$ cat config.mk
export PLATFORM = asap7
export DESIGN_NAME = decode_execute_latch
export DESIGN_NICKNAME = d
export VERILOG_FILES = /design/src/rtl/decode_execute_latch.sv
export SDC_FILE = /design/constraint.sdc
export NUM_CORES = 1
export LEC_CHECK = 0
export BUFFER_PORTS_ARGS = -buffer_cell BUFx3_ASAP7_75t_R
export CAP_MARGIN = 20
export CORE_MARGIN = 1
export CORE_UTILIZATION = 45
export CORNER = TC
export DETAILED_ROUTE_END_ITERATION = 8
export GPL_ROUTABILITY_DRIVEN = 0
export HOLD_SLACK_MARGIN = 5.0
export PLACE_DENSITY = 0.86
export SLEW_MARGIN = 10
export SYNTH_ARGS = -nofsm -noshare
export SYNTH_HDL_FRONTEND = slang
export SYNTH_SLANG_ARGS = --single-unit
$ cat constraint.sdc
# times in ps, capacitances in fF
create_clock -name CLK -period 639 [get_ports CLK]
set_input_delay 127.8 -clock CLK [delete_from_list [all_inputs] [get_ports CLK]]
set_output_delay 127.8 -clock CLK [all_outputs]
set_load 3 [all_outputs]
$ cat src/rtl/decode_execute_latch.sv
// rtl/decode_execute_latch.sv - ID/EX pipeline register with bubble insertion, halt freeze and bubble counter
//
// Purpose: captures the decoded instruction, operands and control on each pipeline
// advance, loads a bubble when the hazard unit asks for a flush, and freezes once a
// HALT has reached EX. Counts inserted bubbles (saturating).
//
// Ports:
//   CLK, RST            clock (rising edge), asynchronous active-high reset
//   advance             pipeline moves this cycle; otherwise everything holds
//   dx_flush            load a bubble instead of the decode contents
//   dec_*               decoded instruction, operands and control from ID
//   ex_*                registered copies presented to EX and the hazard unit
//   ex_valid            1 = EX holds a real instruction, 0 = bubble
//   bubble_cnt          bubbles inserted since reset, saturating at all-ones
module decode_execute_latch #(
   parameter logic [31:0] NOP_WORD = 32'h0000_0000,
   parameter int          CNT_W    = 32
) (
   input  logic             CLK,
   input  logic             RST,
   input  logic             advance,
   input  logic             dx_flush,
   input  logic [31:0]      dec_instr,
   input  logic [31:0]      dec_npc,
   input  logic [31:0]      dec_rdat1,
   input  logic [31:0]      dec_rdat2,
   input  logic [31:0]      dec_imm,
   input  logic             dec_rfWEN,
   input  logic [4:0]       dec_dest,
   input  logic             dec_memREN,
   input  logic             dec_memWEN,
   input  logic [3:0]       dec_aluop,
   input  logic             dec_halt,
   output logic [31:0]      ex_reg,
   output logic [31:0]      ex_npc,
   output logic [31:0]      ex_rdat1,
   output logic [31:0]      ex_rdat2,
   output logic [31:0]      ex_imm,
   output logic             ex_rfWEN,
   output logic             ex_memREN,
   output logic             ex_memWEN,
   output logic             ex_halt,
   output logic [4:0]       ex_dest,
   output logic [3:0]       ex_aluop,
   output logic             ex_valid,
   output logic [CNT_W-1:0] bubble_cnt
);

   logic [31:0]      ex_reg_q,   ex_reg_d;
   logic [31:0]      ex_npc_q,   ex_npc_d;
   logic [31:0]      ex_rdat1_q, ex_rdat1_d;
   logic [31:0]      ex_rdat2_q, ex_rdat2_d;
   logic [31:0]      ex_imm_q,   ex_imm_d;
   logic             ex_rfWEN_q, ex_rfWEN_d;
   logic             ex_memREN_q, ex_memREN_d;
   logic             ex_memWEN_q, ex_memWEN_d;
   logic             ex_halt_q,  ex_halt_d;
   logic [4:0]       ex_dest_q,  ex_dest_d;
   logic [3:0]       ex_aluop_q, ex_aluop_d;
   logic             ex_valid_q, ex_valid_d;
   logic [CNT_W-1:0] bubble_cnt_q, bubble_cnt_d;

   always_comb begin
      ex_reg_d     = ex_reg_q;
      ex_npc_d     = ex_npc_q;
      ex_rdat1_d   = ex_rdat1_q;
      ex_rdat2_d   = ex_rdat2_q;
      ex_imm_d     = ex_imm_q;
      ex_rfWEN_d   = ex_rfWEN_q;
      ex_memREN_d  = ex_memREN_q;
      ex_memWEN_d  = ex_memWEN_q;
      ex_halt_d    = ex_halt_q;
      ex_dest_d    = ex_dest_q;
      ex_aluop_d   = ex_aluop_q;
      ex_valid_d   = ex_valid_q;
      bubble_cnt_d = bubble_cnt_q;

      // A halted EX stage ignores everything; a stalled pipe drops the flush
      // request rather than remembering it for later.
      if (!ex_halt_q && advance) begin
         if (dx_flush) begin
            ex_reg_d    = NOP_WORD;
            ex_npc_d    = '0;
            ex_rdat1_d  = '0;
            ex_rdat2_d  = '0;
            ex_imm_d    = '0;
            ex_rfWEN_d  = 1'b0;
            ex_memREN_d = 1'b0;
            ex_memWEN_d = 1'b0;
            ex_halt_d   = 1'b0;
            ex_dest_d   = '0;
            ex_aluop_d  = '0;
            ex_valid_d  = 1'b0;
            if (!(&bubble_cnt_q)) begin
               bubble_cnt_d = bubble_cnt_q + 1'b1;
            end
         end else begin
            ex_reg_d    = dec_instr;
            ex_npc_d    = dec_npc;
            ex_rdat1_d  = dec_rdat1;
            ex_rdat2_d  = dec_rdat2;
            ex_imm_d    = dec_imm;
            // Writes to $zero never reach the hazard unit as a real write.
            ex_rfWEN_d  = dec_rfWEN & (dec_dest != 5'd0);
            ex_memREN_d = dec_memREN;
            ex_memWEN_d = dec_memWEN;
            ex_halt_d   = dec_halt;
            ex_dest_d   = dec_dest;
            ex_aluop_d  = dec_aluop;
            ex_valid_d  = 1'b1;
         end
      end
   end

   always_ff @(posedge CLK or posedge RST) begin
      if (RST) begin
         ex_reg_q     <= NOP_WORD;
         ex_npc_q     <= '0;
         ex_rdat1_q   <= '0;
         ex_rdat2_q   <= '0;
         ex_imm_q     <= '0;
         ex_rfWEN_q   <= 1'b0;
         ex_memREN_q  <= 1'b0;
         ex_memWEN_q  <= 1'b0;
         ex_halt_q    <= 1'b0;
         ex_dest_q    <= '0;
         ex_aluop_q   <= '0;
         ex_valid_q   <= 1'b0;
         bubble_cnt_q <= '0;
      end else begin
         ex_reg_q     <= ex_reg_d;
         ex_npc_q     <= ex_npc_d;
         ex_rdat1_q   <= ex_rdat1_d;
         ex_rdat2_q   <= ex_rdat2_d;
         ex_imm_q     <= ex_imm_d;
         ex_rfWEN_q   <= ex_rfWEN_d;
         ex_memREN_q  <= ex_memREN_d;
         ex_memWEN_q  <= ex_memWEN_d;
         ex_halt_q    <= ex_halt_d;
         ex_dest_q    <= ex_dest_d;
         ex_aluop_q   <= ex_aluop_d;
         ex_valid_q   <= ex_valid_d;
         bubble_cnt_q <= bubble_cnt_d;
      end
   end

   assign ex_reg     = ex_reg_q;
   assign ex_npc     = ex_npc_q;
   assign ex_rdat1   = ex_rdat1_q;
   assign ex_rdat2   = ex_rdat2_q;
   assign ex_imm     = ex_imm_q;
   assign ex_rfWEN   = ex_rfWEN_q;
   assign ex_memREN  = ex_memREN_q;
   assign ex_memWEN  = ex_memWEN_q;
   assign ex_halt    = ex_halt_q;
   assign ex_dest    = ex_dest_q;
   assign ex_aluop   = ex_aluop_q;
   assign ex_valid   = ex_valid_q;
   assign bubble_cnt = bubble_cnt_q;

endmodule

Word-level counts from Yosys, hierarchy flattened

Cells that the tools add are included.

Output and inout bits: 206
Bits of input ports: 177
Register bits after elaboration: 206
Logic and storage cells: 33

Reduce and logical (&&, ||, !) cells: 5
Bitwise gates (word level): 2
Add/subtract/negate cells: 1
Multiplexer cells: 12

Operators with widths:

| cell                                                             | number |
|---|---|
| 32-bit 2-to-1 mux                                                | 5 |
| 32-bit by 1-bit adder with 32-bit output (second input constant) | 1 |
| 32-bit AND reduction                                             | 1 |
| 1-bit 2-to-1 mux                                                 | 5 |
| 5-bit 2-to-1 mux                                                 | 1 |
| 5-bit nonzero test                                               | 1 |
| 4-bit 2-to-1 mux                                                 | 1 |
| 3-bit AND reduction                                              | 1 |
| 1-bit AND                                                        | 1 |
| 1-bit logical AND                                                | 1 |
| 1-bit logical NOT                                                | 1 |
| 1-bit inverter                                                   | 1 |

Longest topological paths before layout

Gate-level depths: netlist of the first run.

Depth after elaboration: 3
Mapped depth: 6
Gate-level depth less buffers: 5

Worst setup path after synthesis of the first run

Ideal clock, no wire load.

Path type: register to register
Start point: register bubble_cnt_q[0], in the netlist bubble_cnt[0]
End point: register bubble_cnt_q[25], in the netlist bubble_cnt[25]
Library setup time: 28.5 ps
Cell stages (with the launch flop): 6
Period minus slack after synthesis: 338.3 ps
Data arrival time: 309.8 ps
Buffers on the path: 0
Required time: 610.5 ps
Setup slack: 300.7 ps
Cell sequence: DFFASRHQNx1 > OR4x1 > OR4x2 > OR5x1 > OR5x1 > XNOR2x1

Cells in the longest elaborated chain, start to end: 3
Elaborated cells between the ends (all ways): 4
Those cells by class: 1 x add/sub; 1 x bitwise; 2 x reduce/logical

Ends and longest elaborated chain:

| what                                                                                             | line | source |
|---|---|---|
| start: declaration                                                                               | 61   | `logic [CNT_W-1:0] bubble_cnt_q, bubble_cnt_d;` |
| start signal: assignment                                                                         | 143  | `bubble_cnt_q <= bubble_cnt_d;` |
| parallel branches: the longest is 3 deep, another holds 32-bit by 1-bit adder with 32-bit output | --   |  |

Several ways; the timed one is not identified.
A chain may end at the register's enable or synchronous reset.

Worst setup path in the final report of the first run

Start point: register ex_halt_q, in the netlist ex_halt
End point: register ex_npc_q[12], in the netlist ex_npc[12]

Cells in the longest elaborated chain, start to end: 2

Ends and longest elaborated chain:

| what                     | line | source |
|---|---|---|
| start: declaration       | 57   | `logic ex_halt_q, ex_halt_d;` |
| start signal: assignment | 139  | `ex_halt_q <= ex_halt_d;` |
| 1-bit logical NOT        | 80   | `if (!ex_halt_q && advance) begin` |
| 1-bit logical AND        | 80   |  |
| end signal: assignment   | 132  | `ex_npc_q <= ex_npc_d;` |
| end: declaration         | 50   | `logic [31:0] ex_npc_q, ex_npc_d;` |

Every way passes these cells.

==> impl_metrics.json, run 1 <==
{
  "rows": 63,
  "power_leakage_uw": 0.1422,
  "cts.path.max_buffers": 3,
  "cp_max_fo": 173,
  "wire_per_inst_um": 2.136,
  "max_stage_delay_ps": 81,
  "fill_cells": 1416,
  "violations": "slew limit",
  "area_growth_pct": 36.65,
  "worst_pin_slew_ps": 623.6,
  "drc": 0,
  "port_buffers": 382,
  "cts_buffers": 25,
  "place_inst": 1575,
  "synth_cell_types": 22,
  "period_minus_slack_ps": 445.3,
  "syn_inst": 918,
  "finalSetupTns_ps": 0,
  "cts.repair.resized": 0,
  "setup.worst_path.class": "reg -> reg",
  "drive_gt1_share_pct": 31.14,
  "die_x_um": 19.24,
  "cts_setup_buffers": 0,
  "crit_buf_inv": 1,
  "period_share_pct": 69.69,
  "avgSynthCellArea_um2": 0.1456,
  "instances_no_fill": 1616,
  "drtPass1Iterations": 4,
  "postSynth.asyncResetShare_pct": 100.0,
  "r2r_end": "ex_npc[12]$_DFFE_PP0P_",
  "skew_ps": 8.430,
  "p_per_area_nw_per_um2": 6578,
  "ys_warn_count": 1,
  "ant_nets": 0,
  "rsz0062_at_grt": "no",
  "regToRegSetupSlack_ps": 194,
  "hpwl_mm": 2.453,
  "finalSetupViolations": 0,
  "clkLatencyLatePin_ps": 98,
  "globalRouteOverflowTotal": 0,
  "hold_class": "in -> async",
  "cap_violations": 0,
  "yosysMostFrequentCell": "INVx1",
  "worst_ep_arrival_time_ps": 533,
  "clkTransAtPathRegs_ps": 16,
  "first_global_vias": 10000,
  "nets": 1653,
  "end_kind": "flip-flop",
  "grt_pass1_wl_mm": 5.241,
  "root_buffer": "BUFx4",
  "via_per_inst": 6.640,
  "antennaDiodeCount": 0,
  "synthFlopType": "DFFASRHQNx1",
  "critPathTopFamily": "simple AND/OR/NAND/NOR gates",
  "synth_top_area_share_pct": 58.41,
  "hold_buffers": 0,
  "drt-initial-drc-count": 420,
  "relSlewSlack_pct": -94.87,
  "wl_mm": 3.451,
  "via_count": 10730,
  "maxSlewViolCount": 144,
  "htreeDepth": 1,
  "die_area_um2": 370.0,
  "dr_wl_m4_um": 526,
  "reg2reg_from": "ex_halt$_DFFE_PP0P_",
  "route.m3.wl_mm": 1.571,
  "initial_utilization_pct": 45.77,
  "hold_viol_final": 0,
  "cts.sinks": 206,
  "postSynthRegisterBits": 206,
  "cp_data_required_time_ps": 727,
  "io_pins": 383,
  "synth_largest_area_cell": "DFFASRHQNx1",
  "cts_tree": "built",
  "fp.coreArea_um2": 292.1,
  "die_h_um": 19.24,
  "synth_top_cells_by_count": "INVx1 (208), DFFASRHQNx1 (206), AO21x1 (173)",
  "status": "finished with violations",
  "seq_area_frac_synth_pct": 58.41,
  "rr_worst_depth": 4,
  "path_cells": "AND2x2 -> BUFx10 -> AND3x1 -> AO21x1",
  "grt_use_total_pct": 10.90,
  "peakVddDrop_v": 0.003081,
  "synth_area_leaders": "DFFASRHQNx1 (58%), AO21x1 (11%), AND3x1 (11%)",
  "cp_slowest_cell": "AND3x1",
  "netlist_area_um2": 133.7,
  "fmax_mhz": 2246,
  "drt-m2-wl_mm": 1.036,
  "grt_max_degree": 174,
  "critPathLaunchType": "flip-flop",
  "crit_start": "ex_halt$_DFFE_PP0P_"
}
[through the flow]
step	worst slack, ps	cell area (um2)	hold WS [ps]	power (uW)	utilization (%)
floorplan	237.1	142.7	56.31	695.5	-
detailed placement	279.2	176.3	59.89	890.4	60.37
global route	266.0	182.7	51.83	1238	62.55
CTS	274.5	182.7	57.16	1205	62.55
finish	193.7	182.7	51.96	1202	62.55
global placement	279.9	176.3	58.83	885.3	60.37
[cells by family after synthesis]
group	after synthesis	share of synthesized area, %
AO/OA/AOI/OAI	178	11.74
XOR/XNOR	28	3.402
buffers and inverters	270	10.19
flip-flops	206	58.41
other	1	0.03272
AND/OR/NAND/NOR	235	16.23
[metal layers]
layer	track usage, %	vias up	share of wire (%)
M6	0	2	0
M5	5.270	2	9.1
M2	23.31	5687	30
M7	0	-	0.029
M3	20.90	908	46
M1	-	3850	-
M4	4.719	282	15
[power breakdown]
group | switching [uW] | leakage, uW | internal, uW
Clock | 132 | 0.00848 | 186
Sequential | 28.9 | 0.0325 | 423
Combinational | 232 | 0.101 | 201
[cell type report]
class | count | area [um2] | share of cell area, %
multi-input combinational | 441 | 41.95 | 22.96
timing repair buffer | 388 | 34.41 | 18.83
tap | 126 | 3.674 | 2.011
clock inverter | 1 | 0.07290 | 0.03990
tie | 206 | 9.010 | 4.932
clock buffer | 40 | 6.299 | 3.447
sequential | 206 | 78.09 | 42.74
inverter | 208 | 9.200 | 5.036
[worst max path at each step]
| stage | depth (start not counted) | to | slack (ps) |
|---|---|---|---|
| 4_1_cts | 2 | bubble_cnt[24] | 275 |
| 5_1_grt | 2 | bubble_cnt[24] | 266 |
| 2_1_floorplan | 1 | bubble_cnt[0]$_DFFE_PP0P_ | 237 |
| 3_3_place_gp | 6 | bubble_cnt[9]$_DFFE_PP0P_ | 280 |
| 6_report | 4 | ex_npc[12]$_DFFE_PP0P_ | 194 |
| 3_5_place_dp | 6 | bubble_cnt[9]$_DFFE_PP0P_ | 279 |
[cell usage in the layout (no fill, tap or decap), drive strengths merged]
cell,instances
BUF,428
INV,209
DFFASRHQN,206
TIEHI,206
AO21,173
AND3,172
XNOR2,28
OR4,24
OR3,15
OR5,11
AND2,5
OAI21,4
NOR3,3
NAND2,2
OA21,1
AND4,1
NAND3,1
NOR2,1
No activity file was read; power rests on OpenSTA's default activity.
==> run 2: changes to the inputs <==
Settings changed: PLACE_DENSITY 0.86 to 0.83.
Clock period 639 ps to 410 ps, I/O delays scaled along.
==> run 2 against run 1 <==
The flow now finishes without violations. Utilization increased by 0.46 points. Clock power increased by 62%. Clock-buffer cell count increased by 4. Worst setup slack got worse by 140 ps. Design area increased by 0.73%. Combinational power increased by 56%. Critical path depth increased by 1. Largest cell class unchanged.
==> impl_metrics.json, run 2 (synthesized netlist as in run 1, its figures left out) <==
{
  "clkLatencyLatePin_ps": 96,
  "worst_ep_arrival_time_ps": 431,
  "setup.worst_path.class": "reg -> reg",
  "cellInternalPower_uw": 1278,
  "swShare_pct": 32.44,
  "worst_pin_slew_ps": 227.4,
  "reg2reg_from": "bubble_cnt[0]$_DFFE_PP0P_",
  "cts_tree": "built",
  "p_sw_uw": 614.0,
  "fp.coreArea_um2": 292.1,
  "wl_mm": 3.481,
  "dr_wl_m4_um": 505,
  "power_leakage_uw": 0.1448,
  "port_buffers": 382,
  "skew_ps": 7.845,
  "r2r_end": "bubble_cnt[25]$_DFFE_PP0P_",
  "clkTransAtPathRegs_ps": 17,
  "min_to": "ex_npc[20]$_DFFE_PP0P_",
  "grt_use_total_pct": 11.03,
  "mostFrequentLayoutCells": "BUFx3 (384), INVx1 (206), DFFASRHQNx1 (206), TIEHIx1 (206), AO21x1 (173)",
  "status": "finished clean",
  "drc": 0,
  "cp_data_required_time_ps": 485,
  "critPathLaunchType": "flip-flop",
  "via_count": 10830,
  "hold_class": "in -> reg",
  "grt_pass1_wl_mm": 5.297,
  "combPwrFrac_pct": 35.6,
  "initial_utilization_pct": 45.77,
  "hpwl_mm": 2.513,
  "wire_per_inst_um": 2.141,
  "cp_max_fo": 9,
  "root_buffer": "BUFx4",
  "hold_viol_final": 0,
  "first_global_vias": 10110,
  "nets": 1659,
  "worstHoldStart": "dec_npc[20]",
  "rows": 63,
  "rr_worst_depth": 5,
  "area_growth_pct": 37.65,
  "regToRegSetupSlack_ps": 54,
  "route.m3.wl_mm": 1.585,
  "drive_gt1_share_pct": 31.60,
  "via_per_inst": 6.662,
  "grt_max_degree": 174,
  "peakVddDrop_v": 0.004462,
  "drt-initial-drc-count": 339,
  "cts.sinks": 206,
  "rsz0062_at_grt": "no",
  "die_area_um2": 370.0,
  "antennaDiodeCount": 0,
  "period_share_pct": 86.74,
  "globalRouteOverflowTotal": 0,
  "die_h_um": 19.24,
  "cap_violations": 0,
  "holdPathStages": 3,
  "p_per_area_nw_per_um2": 10280,
  "relSlewSlack_pct": 28.95,
  "p_seq_share_pct": 37.1,
  "power_frac_clock_pct": 27.2,
  "end_kind": "flip-flop",
  "drtPass1Iterations": 4,
  "io_pins": 383,
  "die_x_um": 19.24,
  "htreeDepth": 1,
  "maxSlewViolCount": 0,
  "cts_setup_buffers": 0,
  "period_minus_slack_ps": 355.6,
  "finalSetupTns_ps": 0,
  "report.power.total_uw": 1893,
  "final_common_cell": "BUFx3",
  "ant_nets": 0,
  "fmax_mhz": 2812,
  "finalSetupViolations": 0,
  "drt-m2-wl_mm": 1.035,
  "cts.path.max_buffers": 3,
  "cts_buffers": 25
}
-- run 2: changes by cell type in the layout (fill, tap and decap cells not counted), sizes merged --
| cell | previous run | this run |
|---|---|---|
| BUF | 428 | 438 |
-- run 2: how the worst max path moves through the flow --
stage                              startpoint  cells after the start                         end  slack, ps
floorplan                                 RST                      1   bubble_cnt[0]$_DFFE_PP0P_         54
global placement    bubble_cnt[0]$_DFFE_PP0P_                      5  bubble_cnt[25]$_DFFE_PP0P_         58
detailed placement  bubble_cnt[0]$_DFFE_PP0P_                      5  bubble_cnt[25]$_DFFE_PP0P_         53
CTS                 bubble_cnt[0]$_DFFE_PP0P_                      5  bubble_cnt[25]$_DFFE_PP0P_         55
global route        bubble_cnt[0]$_DFFE_PP0P_                      5  bubble_cnt[25]$_DFFE_PP0P_         46
finish              bubble_cnt[0]$_DFFE_PP0P_                      5  bubble_cnt[25]$_DFFE_PP0P_         54
-- run 2: routing by layer --
layer  vias to the layer above  share of wire [%]  GRT usage, %
M1                        3867                  -             -
M2                        5692                 30         23.39
M3                         988                 46         21.32
M4                         285                 15         4.292
M5                           0                 10         5.806
M6                           0                  0             0
M7                           -                  0             0
-- run 2: final cells by class --
class / instances / area [um2]
inverter: 208 / 9.200
timing repair buffer: 394 / 35.33
clock inverter: 1 / 0.07290
tap: 126 / 3.674
fill: 1504 / 108.1
clock buffer: 44 / 6.721
tie: 206 / 9.010
sequential: 206 / 78.09
multi-input combinational: 441 / 41.95
-- run 2: critical path, stage by stage (launching register included) --
cell         delay [ps]
DFFASRHQNx1          80
OR4x1                52
OR4x2                62
OR5x1                68
OR5x1                57
XNOR2x1              14
-- run 2: timing repair --
item	in CTS	in global routing
hold endpoints to repair	0	5
setup endpoints to repair	0	0
hold buffers	0	1
gates resized for setup	0	0
-- run 2: per-stage QoR --
| stage | cells | cell area [um2] | util [%] | hold slack [ps] | worst slack (ps) |
|---|---|---|---|---|---|
| 2_1_floorplan | 1123 | 142.7 | - | 56.31 | 53.86 |
| 3_3_place_gp | 1579 | 176.7 | 60.51 | 58.94 | 58.08 |
| 5_1_grt | 1626 | 184.0 | 63.01 | 10.30 | 46.02 |
| 4_1_cts | 1624 | 183.5 | 62.83 | 12.87 | 55.20 |
| 3_5_place_dp | 1579 | 176.7 | 60.51 | 59.98 | 52.64 |
| 6_report | 1626 | 184.0 | 63.01 | 16.18 | 54.38 |
-- run 2: power groups by stage --
| stage | Sequential [uW] | Combinational [uW] | Clock, uW |
|---|---|---|---|
| 2_1_floorplan | 710 | 374 | 0 |
| 3_3_place_gp | 711 | 669 | 0 |
| 3_5_place_dp | 715 | 673 | 0 |
| 4_1_cts | 704 | 677 | 520 |
| 5_1_grt | 710 | 701 | 541 |
| 6_report | 703 | 674 | 515 |
==> run 3: changes to the inputs <==
Clock period 410 ps to 420 ps, I/O delays scaled along.
==> run 3 against run 2 <==
Die area stayed put. Utilization about the same. Critical path depth stayed put. Critical endpoint unchanged. Routed wire length decreased by 1.3%. Highest routed layer unchanged. Largest cell class unchanged.
==> impl_metrics.json, run 3 (synthesized netlist as in run 1, its figures left out) <==
{
  "cts_tree": "built",
  "initial_utilization_pct": 45.77,
  "min_to": "ex_reg[1]$_DFFE_PP0P_",
  "regToRegSetupSlack_ps": 63,
  "top_layer_used": "M5",
  "drt-initial-drc-count": 298,
  "die_h_um": 19.24,
  "hpwl_mm": 2.448,
  "cts.sinks": 206,
  "rsz0062_at_grt": "no",
  "finalSetupTns_ps": 0,
  "cts.repair.resized": 0,
  "clkLatencyLatePin_ps": 97,
  "r2r_end": "bubble_cnt[25]$_DFFE_PP0P_",
  "cts_buffers": 25,
  "cts.path.max_buffers": 3,
  "antennaDiodeCount": 0,
  "period_minus_slack_ps": 356.8,
  "cp_max_fo": 9,
  "fmax_mhz": 2803,
  "drt-m2-wl_mm": 1.023,
  "grt_max_degree": 174,
  "rows": 63,
  "path_common_cell": "OR5x1",
  "via_per_inst": 6.616,
  "die_area_um2": 370.0,
  "maxSlewViolCount": 0,
  "power_leakage_uw": 0.1446,
  "drtPass1Iterations": 3,
  "fill_cells": 1438,
  "critPathLaunchType": "flip-flop",
  "htreeDepth": 1,
  "grt_use_total_pct": 10.87,
  "status": "finished clean",
  "relSlewSlack_pct": 9.137,
  "max_stage_delay_ps": 81,
  "die_x_um": 19.24,
  "regArea_um2": 78.09,
  "hold_class": "in -> reg",
  "setup.worst_path.class": "reg -> reg",
  "route.m3.wl_mm": 1.587,
  "cts_setup_buffers": 0,
  "reg2reg_from": "bubble_cnt[0]$_DFFE_PP0P_",
  "rr_worst_depth": 5,
  "mostFrequentLayoutCells": "BUFx3 (387), INVx1 (206), DFFASRHQNx1 (206), TIEHIx1 (206), AO21x1 (173)",
  "finalSetupViolations": 0,
  "port_buffers": 382,
  "multiInputGateArea_um2": 41.95,
  "worstHoldStart": "dec_instr[1]",
  "peakVddDrop_v": 0.004541,
  "whs_ps": 18.00,
  "dr_wl_m4_um": 492,
  "end_kind": "flip-flop",
  "holdPathStages": 3,
  "wl_mm": 3.437,
  "drc": 0,
  "wire_per_inst_um": 2.114,
  "globalRouteOverflowTotal": 0,
  "worst_pin_slew_ps": 290.8,
  "hold_viol_final": 0,
  "io_pins": 383,
  "cp_slowest_cell": "DFFASRHQNx1",
  "period_share_pct": 84.96,
  "grt_pass1_wl_mm": 5.222,
  "skew_ps": 8.000,
  "drive_gt1_share_pct": 31.60,
  "clkTransAtPathRegs_ps": 16,
  "root_buffer": "BUFx4",
  "cap_violations": 0,
  "fp.coreArea_um2": 292.1,
  "worst_ep_arrival_time_ps": 432,
  "ant_nets": 0,
  "first_global_vias": 10120,
  "final_common_cell": "BUFx3",
  "p_per_area_nw_per_um2": 10040,
  "path_cells": "OR4x1 -> OR4x2 -> OR5x1 -> OR5x1 -> XNOR2x1",
  "area_growth_pct": 37.59,
  "hold_buffers": 0,
  "nets": 1660,
  "via_count": 10760,
  "cp_data_required_time_ps": 496
}
-- run 3: where the power goes --
group / internal [uW] / total (uW) / switching (uW)
Combinational: 306 / 659 / 352
Sequential: 643 / 686 / 43.1
Clock: 299 / 502 / 204
-- run 3: stage by stage --
stage / std cells / setup slack [ps] / util, % / power, uW / instance area [um2]
global route: 1626 / 57.67 / 62.98 / 1902 / 184.0
detailed placement: 1579 / 63.18 / 60.47 / 1354 / 176.6
CTS: 1623 / 66.44 / 62.78 / 1855 / 183.4
finish: 1626 / 63.19 / 62.98 / 1847 / 184.0
global placement: 1579 / 67.47 / 60.47 / 1348 / 176.6
floorplan: 1123 / 61.86 / - / 1058 / 142.7
-- run 3: layout make-up --
class,instances,area share [%]
clock inverter,1,0.03963
clock buffer,43,3.630
tap,126,1.997
inverter,208,5.001
multi-input combinational,441,22.80
sequential,206,42.45
tie,206,4.898
timing repair buffer,395,19.18
-- run 3: worst max-delay path: cells and delay by family (launching register included) --
family | cells | cell delay [ps]
and+or+nand+nor | 4 | 239
xor gates and xnor gates | 1 | 14
DFF | 1 | 81
-- run 3: metal layers --
layer	global-route usage (%)	vias up
M3	21.23	933
M2	22.56	5660
M4	4.548	297
M1	-	3868
M6	0	0
M5	5.638	0
M7	0	-
-- run 3: worst max-delay path by stage --
stage,from,end,slack (ps),cells after the start
after floorplan,RST,bubble_cnt[0]$_DFFE_PP0P_,62,1
after global placement,bubble_cnt[0]$_DFFE_PP0P_,bubble_cnt[25]$_DFFE_PP0P_,67,5
after detailed placement,bubble_cnt[0]$_DFFE_PP0P_,bubble_cnt[25]$_DFFE_PP0P_,63,5
after CTS,bubble_cnt[0]$_DFFE_PP0P_,bubble_cnt[25]$_DFFE_PP0P_,66,5
after global routing,bubble_cnt[0]$_DFFE_PP0P_,bubble_cnt[25]$_DFFE_PP0P_,58,5
final,bubble_cnt[0]$_DFFE_PP0P_,bubble_cnt[25]$_DFFE_PP0P_,63,5
